**src/rtl/fault_test_pkg.sv**
```systemverilog
// Shared types and sizing for the exhaustive 3-input fault test sequencer.
package fault_test_pkg;

  localparam int unsigned NUM_VECTORS = 8;
  localparam int unsigned VEC_W       = 3;
  localparam int unsigned CNT_W       = 4;

  typedef enum logic [2:0] {
    ST_IDLE,
    ST_APPLY,
    ST_SETTLE,
    ST_COMPARE,
    ST_DONE
  } state_e;

endpackage

```
**src/rtl/settle_timer.sv**
```systemverilog
// Settle delay: load arms the timer, expire_o is high during the last settle cycle.
module settle_timer #(
  parameter int unsigned SETTLE_CYCLES = 2
) (
  input  logic clk,
  input  logic rst,
  input  logic load_i,
  output logic expire_o
);

  localparam int unsigned TMR_W = 4;

  logic [TMR_W-1:0] cnt_q, cnt_d;
  logic             expire_q, expire_d;

  // Expire is registered one count early so it lines up with the final settle cycle.
  always_comb begin
    cnt_d    = cnt_q;
    expire_d = 1'b0;
    if (load_i) begin
      cnt_d    = TMR_W'(SETTLE_CYCLES);
      expire_d = (SETTLE_CYCLES == 1);
    end else if (cnt_q != '0) begin
      cnt_d    = cnt_q - TMR_W'(1);
      expire_d = (cnt_q == TMR_W'(2));
    end
  end

  always_ff @(posedge clk or posedge rst) begin
    if (rst) begin
      cnt_q    <= '0;
      expire_q <= 1'b0;
    end else begin
      cnt_q    <= cnt_d;
      expire_q <= expire_d;
    end
  end

  assign expire_o = expire_q;

endmodule

```
**src/rtl/fault_test_sequencer.sv**
```systemverilog
// Applies all input vectors to a good and a fault-injected circuit and
// records how many vectors produced differing outputs.
module fault_test_sequencer #(
  parameter int unsigned SETTLE_CYCLES = 2,
  parameter int unsigned VEC_W         = fault_test_pkg::VEC_W
) (
  input  logic                             clk,
  input  logic                             rst,
  input  logic                             start,
  input  logic                             abort,
  input  logic                             z_good,
  input  logic                             z_fault,
  output logic                             x1,
  output logic                             x2,
  output logic                             x3,
  output logic                             busy,
  output logic                             done,
  output logic                             fault_detected,
  output logic [fault_test_pkg::CNT_W-1:0] mismatch_count,
  output logic [VEC_W-1:0]                 first_fail_vec
);

  import fault_test_pkg::*;

  localparam logic [VEC_W-1:0] LAST_VEC = VEC_W'(NUM_VECTORS - 1);
  localparam logic [CNT_W-1:0] CNT_MAX  = CNT_W'(NUM_VECTORS);

  state_e           state_q;
  logic [VEC_W-1:0] vec_q;
  logic [VEC_W-1:0] x_q;
  logic             busy_q;
  logic             done_q;
  logic             fault_q;
  logic [CNT_W-1:0] cnt_q;
  logic [VEC_W-1:0] first_q;

  logic timer_load_c;
  logic timer_expire;

  assign timer_load_c = (state_q == ST_APPLY);

  settle_timer #(
    .SETTLE_CYCLES(SETTLE_CYCLES)
  ) u_settle_timer (
    .clk     (clk),
    .rst     (rst),
    .load_i  (timer_load_c),
    .expire_o(timer_expire)
  );

  always_ff @(posedge clk or posedge rst) begin
    if (rst) begin
      state_q <= ST_IDLE;
      vec_q   <= '0;
      x_q     <= '0;
      busy_q  <= 1'b0;
      done_q  <= 1'b0;
      fault_q <= 1'b0;
      cnt_q   <= '0;
      first_q <= '0;
    end else begin
      case (state_q)
        ST_IDLE, ST_DONE: begin
          // start alone decides here; abort has nothing to cancel
          if (start) begin
            state_q <= ST_APPLY;
            vec_q   <= '0;
            x_q     <= '0;
            busy_q  <= 1'b1;
            done_q  <= 1'b0;
            fault_q <= 1'b0;
            cnt_q   <= '0;
            first_q <= '0;
          end
        end
        ST_APPLY, ST_SETTLE, ST_COMPARE: begin
          if (abort) begin
            state_q <= ST_IDLE;
            vec_q   <= '0;
            x_q     <= '0;
            busy_q  <= 1'b0;
            done_q  <= 1'b0;
            fault_q <= 1'b0;
            cnt_q   <= '0;
            first_q <= '0;
          end else if (state_q == ST_APPLY) begin
            state_q <= ST_SETTLE;
          end else if (state_q == ST_SETTLE) begin
            if (timer_expire) state_q <= ST_COMPARE;
          end else begin
            if (z_good != z_fault) begin
              if (cnt_q != CNT_MAX) cnt_q <= cnt_q + CNT_W'(1);
              fault_q <= 1'b1;
              if (!fault_q) first_q <= vec_q;
            end
            // vec_q stays on the last vector in DONE instead of wrapping
            if (vec_q == LAST_VEC) begin
              state_q <= ST_DONE;
              x_q     <= '0;
              busy_q  <= 1'b0;
              done_q  <= 1'b1;
            end else begin
              state_q <= ST_APPLY;
              vec_q   <= vec_q + VEC_W'(1);
              x_q     <= vec_q + VEC_W'(1);
            end
          end
        end
        default: begin
          state_q <= ST_IDLE;
          busy_q  <= 1'b0;
          done_q  <= 1'b0;
          x_q     <= '0;
        end
      endcase
    end
  end

  assign {x1, x2, x3}   = x_q;
  assign busy           = busy_q;
  assign done           = done_q;
  assign fault_detected = fault_q;
  assign mismatch_count = cnt_q;
  assign first_fail_vec = first_q;

endmodule

```
**config.mk**
```make
export PLATFORM = asap7
export DESIGN_NAME = fault_test_sequencer
export DESIGN_NICKNAME = d
export VERILOG_FILES = /design/src/rtl/fault_test_pkg.sv /design/src/rtl/settle_timer.sv /design/src/rtl/fault_test_sequencer.sv
export SDC_FILE = /design/constraint.sdc
export NUM_CORES = 1
export LEC_CHECK = 0
export BUFFER_PORTS_ARGS = -buffer_cell BUFx2_ASAP7_75t_R
export CAP_MARGIN = 30
export CORE_MARGIN = 1.5
export CORE_UTILIZATION = 50
export CORNER = BC
export CTS_CLUSTER_SIZE = 10
export DETAILED_ROUTE_END_ITERATION = 7
export HOLD_SLACK_MARGIN = 10.0
export PLACE_DENSITY = 0.7
export SYNTH_ARGS = -nofsm -noshare
export SYNTH_HDL_FRONTEND = slang
export SYNTH_SLANG_ARGS = --single-unit
```
**constraint.sdc**
```tcl
# times in ps, capacitances in fF
create_clock -name clk -period 190 [get_ports clk]
set_input_delay 47.5 -clock clk [delete_from_list [all_inputs] [get_ports clk]]
set_output_delay 47.5 -clock clk [all_outputs]
set_load 2 [all_outputs]
```
==> results of run 1 <==
## sequential cells by signal, indices dropped and copies added, names as in the netlist, 3 cells and up
signal,count
first_fail_vec,3
mismatch_count,4
state_q,3
u_settle_timer.cnt_q,4
vec_q,3
x_q,3
## cell type report
| cell class | count | area share [%] |
|---|---|---|
| Tap cell | 44 | 5.41 |
| Inverter | 26 | 5.10 |
| Tie cell | 24 | 4.43 |
| Clock buffer | 4 | 1.66 |
| Multi-Input combinational cell | 80 | 35.2 |
| Sequential cell | 24 | 38.4 |
| Timing Repair Buffer | 29 | 9.83 |
## cells in the final DEF (no fill, tap or decap)
master        n
INVx1        24
DFFASRHQNx1  24
TIEHIx1      24
BUFx2        21
AO21x1       13
BUFx3        10
OAI21x1       7
NOR2x1        6
OR3x1         6
OA211x2       5
AND2x2        5
AND3x1        4
NAND2x1       4
OR4x1         4
OA21x2        4
OAI22x1       4
AO32x1        4
OR2x2         2
AND4x1        2
AO33x2        2
AOI21x1       2
INVx3         1
INVx4         1
NOR3x1        1
OR3x2         1
XNOR2x2       1
NAND3x1       1
XOR2x2        1
AND5x1        1
BUFx8         1
BUFx6f        1
## logic make-up after synthesis
logic type | Yosys count
flops | 24
buf+inv | 32
simple gates | 37
other cells | 1
compound gates | 41
xor+xnor | 2
## metal layers
layer  part of all wire, %  vias up
M7                       0        -
M6                       0        0
M5                     3.1        0
M4                     8.7       17
M3                      50      101
M2                      37      792
M1                       -      545
## worst register-to-register path: stages (launching register included)
cell	delay, ps
DFFASRHQNx1	61
INVx3	14
OA211x2	27
OR3x2	31
OA211x2	31
OAI21x1	9
## power breakdown
part           internal (mW)  switching [mW]  total, mW
logic                  0.216           0.224      0.440
registers              0.216          0.0513      0.267
clock network         0.0454          0.0588      0.104
## worst max-delay path by stage
stage                     startpoint                end  slack [ps]  cells past startpoint
after detailed placement  state_q[1]  mismatch_count[0]           4                      6
final                     state_q[1]  mismatch_count[3]           5                      5
after CTS                 state_q[0]  mismatch_count[3]           2                      5
after floorplan           state_q[0]  mismatch_count[3]           8                      7
after global placement    state_q[1]  mismatch_count[0]           6                      6
after global routing      state_q[1]             x_q[2]        -0.5                      5
## metrics by stage
step                      setup TNS (ps)  worst slack [ps]  power, mW
final                                  0              4.69      0.811
after detailed placement               0              3.74      0.694
after global routing               -1.04            -0.499      0.838
after floorplan                        0              7.64      0.625
after global placement                 0              6.40      0.688
after CTS                              0              1.94      0.797
## timing repair
action | CTS | global route
endpoints found under the setup margin | 1 | 7
setup buffers | 0 | 2
resized for setup | 1 | 0
==> impl_metrics.sql, run 1 <==
INSERT INTO impl_metrics (metric_group, metric, value, unit) VALUES
('sta', 'fmax', '5400', 'MHz'),
('sta', 'setup_viol', '0', ''),
('clock_network', 'clk-insertion-delay-late', '37', 'ps'),
('synth', 'synth-xor-area-share', '1.66', '%'),
('setup_path', 'critical-path-top-delay-family', 'compound AO/OA/AOI/OAI gates', ''),
('detailed_routing', 'vias', '1455', ''),
('cells_and_area', 'layout.area.seq', '9.10', 'um^2'),
('setup_path', 'worstSetupPathType', 'register to register', ''),
('cells_and_area', 'final-instance-count-excl-fill', '231', ''),
('grt', 'globalRoute.totalOverflow', '0', ''),
('pwr', 'p_leak', '10.8', 'nW'),
('setup_path', 'worstPathRequired', '214', 'ps'),
('synth', 'synthesis.area', '19.3', 'um^2'),
('die', 'initial_core_utilization', '52.9', '%'),
('sta', 'pins_over_their_slew_limit', '0', ''),
('cells_and_area', 'nNetsFinal', '194', ''),
('grt', 'maximum_number_of_pins_on_one_net_before_global_route_repair', '25', ''),
('detailed_routing', 'postRouteAntennaNets', '0', ''),
('cells_and_area', 'area_delta_synth_final', '22.7', '%'),
('grt', 'grt_pass1_vias', '1247', ''),
('cells_and_area', 'final_core_util', '64.9', '%'),
('cells_and_area', 'fillers', '198', ''),
('setup_path', 'start_kind', 'register', ''),
('pwr', 'peakVddDrop', '8.99', 'mV'),
('setup_path', 'cp.arrival', '209', 'ps'),
('sta', 'tightestPinTransition', '53.3', 'ps'),
('detailed_routing', 'remaining_drc_errors', '0', ''),
('synth', 'ys_seq_elements', '24', ''),
('setup_path', 'crit-reg2reg-launch', 'state_q[1]', ''),
('synth', 'synth_flop_cell', 'DFFASRHQNx1', ''),
('die', 'floorplan.core_area', '36.6', 'um^2'),
('placement', 'io_buffer_count', '18', ''),
('placement', 'gpl.final_weighted_congestion', '0.488', ''),
('cells_and_area', 'post_route_design_area', '23.7', 'um^2'),
('clock_network', 'clock_path_buffers', '2', ''),
('clock_network', 'numCtsBuffers', '3', ''),
('detailed_routing', 'drt_first_pass_iters', '4', ''),
('clock_network', 'cts.root.buffer_cell', 'BUFx2', ''),
('placement', 'placed_cells', '225', ''),
('sta', 'fin_worst_hold_slack', '27.3', 'ps'),
('synth', 'synth_largest_area_cell', 'DFFASRHQNx1', ''),
('setup_path', 'regToRegSetupSlack', '5', 'ps'),
('sta', 'slew-limit-headroom', '83.3', '%'),
('synth', 'ys_top_cells_by_count', 'DFFASRHQNx1 (24), INVx1 (24), AO21x1 (13)', ''),
('synth', 'synth_top_area_share', '47.1', '%'),
('detailed_routing', 'm3_length', '178', 'um'),
('pwr', 'pwr_density_cell', '34200', 'mW/mm^2'),
('synth', 'synth.top_cells.by_area', 'DFFASRHQNx1 (47%), AO21x1 (5.9%), INVx1 (5.4%)', ''),
('cells_and_area', 'multi_input_comb_area', '8.35', 'um^2'),
('detailed_routing', 'wl_per_cell', '1.54', 'um'),
('setup_path', 'cp_slowest_cell', 'DFFASRHQNx1', ''),
('job', 'maxCapViolCount', '0', ''),
('sta', 'report.final.hold_viol_count', '0', ''),
('synth', 'synthArstFlopShare', '100', '%'),
('setup_path', 'critical_path.cell_chain', 'INVx3, OA211x2, OR3x2, OA211x2, OAI21x1', ''),
('setup_path', 'cpPeakStageDelay', '61', 'ps'),
('placement', 'detailedPlacementHpwl', '278', 'um'),
('grt', 'first_pass_grt_wire_length', '588', 'um'),
('status', 'run_status', 'finished, final reports clean', ''),
('hold_path', 'hold_path.class', 'primary input to asynchronous set/reset pin', ''),
('cells_and_area', 'layout-drive-gt1-share', '29.9', '%'),
('grt', 'grt-busiest-layer', 'M2', ''),
('grt', 'grt_use_m4', '1.56', '%'),
('synth', 'seq_area_frac_synth', '47.1', '%'),
('synth', 'synth.yosys.warnings', '1', ''),
('grt', 'grtUsageTotal', '5.20', '%'),
('die', 'fp.dieW', '9.22', 'um'),
('clock_network', 'clk_pin_slew', '31', 'ps'),
('synth', 'synth_compound_area_share', '23.4', '%'),
('setup_path', 'worst-path-buf-inv', '1', ''),
('detailed_routing', 'route.layer.m2.wl', '133', 'um');
(Power assumes the default switching activity.)
==> run 2: changes to the inputs <==
--- a/config.mk
+++ b/config.mk
@@ -8,12 +8,13 @@
 export BUFFER_PORTS_ARGS = -buffer_cell BUFx2_ASAP7_75t_R
 export CAP_MARGIN = 30
 export CORE_MARGIN = 1.5
-export CORE_UTILIZATION = 50
+export CORE_UTILIZATION = 35
 export CORNER = BC
 export CTS_CLUSTER_SIZE = 10
 export DETAILED_ROUTE_END_ITERATION = 7
+export GPL_ROUTABILITY_DRIVEN = 0
 export HOLD_SLACK_MARGIN = 10.0
-export PLACE_DENSITY = 0.7
+export PLACE_DENSITY = 0.53
 export SYNTH_ARGS = -nofsm -noshare
 export SYNTH_HDL_FRONTEND = slang
 export SYNTH_SLANG_ARGS = --single-unit
==> run 2 against run 1 <==
Sequential power about the same; sequential share of layout area down 1.2 points; maximum frequency up 3.1%; wire length up 9.3%; via count down 4.8%; final cell count up 6.5%; largest cell class unchanged.
==> impl_metrics.sql, run 2 (synthesis gave the netlist of run 1 again) <==
INSERT INTO impl_metrics (metric_group, metric, value, unit) VALUES
('placement', 'placed_cell_area', '24.0', 'um^2'),
('detailed_routing', 'detail_route.vias_per_cell', '5.63', ''),
('cells_and_area', 'fillers', '281', ''),
('setup_path', 'critical-path-top-delay-family', 'flip-flops', ''),
('die', 'floorplan.die.height', '10.4', 'um'),
('die', 'top_level_ports', '19', ''),
('cells_and_area', 'nNetsFinal', '200', ''),
('grt', 'grt_pass1_vias', '1319', ''),
('setup_path', 'critical_path.cell_chain', 'INVx4, OA211x2, OR3x2, BUFx3, NAND2x1, AO21x1', ''),
('job', 'maxCapViolCount', '0', ''),
('placement', 'detailedPlacementHpwl', '315', 'um'),
('setup_path', 'worst-path-max-fanout', '7', ''),
('setup_path', 'worstSetupPathType', 'register to register', ''),
('clock_network', 'clk-insertion-delay-late', '35', 'ps'),
('setup_path', 'cp_slowest_cell', 'DFFASRHQNx1', ''),
('setup_path', 'worst-path-buf-inv', '2', ''),
('die', 'floorplan.core_area', '53.9', 'um^2'),
('sta', 'fin_crit_sh', '94.6', '%'),
('detailed_routing', 'drt_iter0_drc', '26', ''),
('sta', 'tightestPinTransition', '81.3', 'ps'),
('pwr', 'pwr_density_cell', '33000', 'mW/mm^2'),
('clock_network', 'clock_path_buffers', '2', ''),
('pwr', 'finalPower', '0.809', 'mW'),
('placement', 'io_buffer_count', '18', ''),
('sta', 'final.min_clock_period', '180', 'ps'),
('die', 'initial_core_utilization', '35.8', '%'),
('setup_path', 'start_kind', 'register', ''),
('hold_path', 'hold_path.class', 'primary input to asynchronous set/reset pin', ''),
('status', 'run_status', 'finished, final reports clean', ''),
('clock_network', 'numCtsBuffers', '3', ''),
('sta', 'worst_clock_skew', '2.46', 'ps'),
('sta', 'pins_over_their_slew_limit', '0', ''),
('detailed_routing', 'remaining_drc_errors', '0', ''),
('detailed_routing', 'vias', '1385', ''),
('sta', 'fmax', '5570', 'MHz'),
('die', 'floorplan.die_area', '109', 'um^2'),
('pwr', 'peakVddDrop', '6.27', 'mV'),
('sta', 'report.final.hold_viol_count', '0', ''),
('die', 'fp.dieW', '10.4', 'um'),
('detailed_routing', 'detail_route.wirelength', '388', 'um'),
('die', 'core.rowCount', '27', ''),
('setup_path', 'regToRegSetupSlack', '10', 'ps'),
('detailed_routing', 'drt_first_pass_iters', '3', ''),
('clock_network', 'sink_count_of_the_clock_tree', '24', ''),
('grt', 'globalRoute.totalOverflow', '0', ''),
('sta', 'setup_viol', '0', ''),
('cells_and_area', 'layout-drive-gt1-share', '32.8', '%'),
('clock_network', 'cts.root.buffer_cell', 'BUFx2', ''),
('sta', 'setup_repair_after_global_routing_missed_its_margin', 'no', ''),
('cells_and_area', 'post_route_design_area', '24.5', 'um^2'),
('cells_and_area', 'mostFrequentLayoutCells', 'INVx1 (24), DFFASRHQNx1 (24), TIEHIx1 (24)', ''),
('grt', 'first_pass_grt_wire_length', '625', 'um'),
('clock_network', 'cts.hold.buffers_added', '0', ''),
('clock_network', 'cts_tree', 'done', ''),
('sta', 'fin_tns_setup', '0', 'ps'),
('cells_and_area', 'area_delta_synth_final', '26.7', '%'),
('detailed_routing', 'wl_per_cell', '1.58', 'um'),
('sta', 'slew-limit-headroom', '74.6', '%'),
('setup_path', 'critPathCaptureType', 'register', ''),
('detailed_routing', 'postRouteAntennaNets', '0', ''),
('grt', 'grtUsageTotal', '4.45', '%'),
('grt', 'maximum_number_of_pins_on_one_net_before_global_route_repair', '14', ''),
('setup_path', 'worstPathRequired', '215', 'ps'),
('setup_path', 'cp.arrival', '205', 'ps'),
('clock_network', 'clk_pin_slew', '28', 'ps'),
('setup_path', 'cpPeakStageDelay', '56', 'ps'),
('clock_network', 'cts_max_level', '1', ''),
('cells_and_area', 'diodes', '0', ''),
('pwr', 'p_leak', '11.4', 'nW');
## run 2: cell count changes in the layout (fill, tap and decap cells not counted)
cell	previous run	this run
BUFx6f	1	0
NAND2x1	4	3
NAND2x2	0	1
BUFx3	10	17
NAND3x2	0	1
BUFx8	1	0
NAND3x1	1	0
## run 2: final cells by class
class                      instances  area (um^2)  area share (%)
tie                               24         1.05            4.29
timing repair buffer              35         2.80            11.4
clock buffer                       3        0.219           0.893
inverter                          26         1.21            4.94
sequential                        24         9.10            37.1
tap                               54         1.57            6.43
multi-input combinational         80         8.54            34.9
## run 2: worst paths after layout
check | cells past startpoint | endpoint | startpoint
max reg2reg | 6 | mismatch_count[0] | state_q[0]
max in group asynchronous | 3 | fault_detected | rst
min | 2 | x_q[2] | rst
max | 6 | mismatch_count[0] | state_q[0]
min reg2reg | 1 | first_fail_vec[0] | first_fail_vec[0]
min in group clk | 1 | first_fail_vec[0] | first_fail_vec[0]
## run 2: through the flow
step | util [%] | setup slack (ps) | instances | hold WS (ps)
floorplan | - | 7.64 | 160 | 36.9
global placement | 44.5 | 6.34 | 242 | 38.3
detailed placement | 44.5 | 3.42 | 242 | 38.4
CTS | 45.1 | 1.73 | 245 | 24.5
global route | 45.4 | 5.62 | 246 | 22.5
finish | 45.4 | 10.4 | 246 | 24.0
## run 2: routing by layer
layer  GRT usage, %  up-vias  wire length, um
M3             9.16       48              204
M4             1.25       10               21
M5             1.10        0                5
M2             9.96      772              156
M7                0        -                0
M6                0        0                0
M1                -      555                -
## run 2: what timing repair did
action                                  CTS  global route
setup buffers                             0             1
endpoints found under the setup margin    1             3
resized for setup                         1             2
endpoints found under the hold margin     0             0
## run 2: report_power, final
part,internal [mW],switching (mW),leakage (nW)
clock network,0.0218,0.0551,0.130
registers,0.216,0.0512,2.51
logic,0.234,0.231,8.77
total,0.472,0.337,11.4
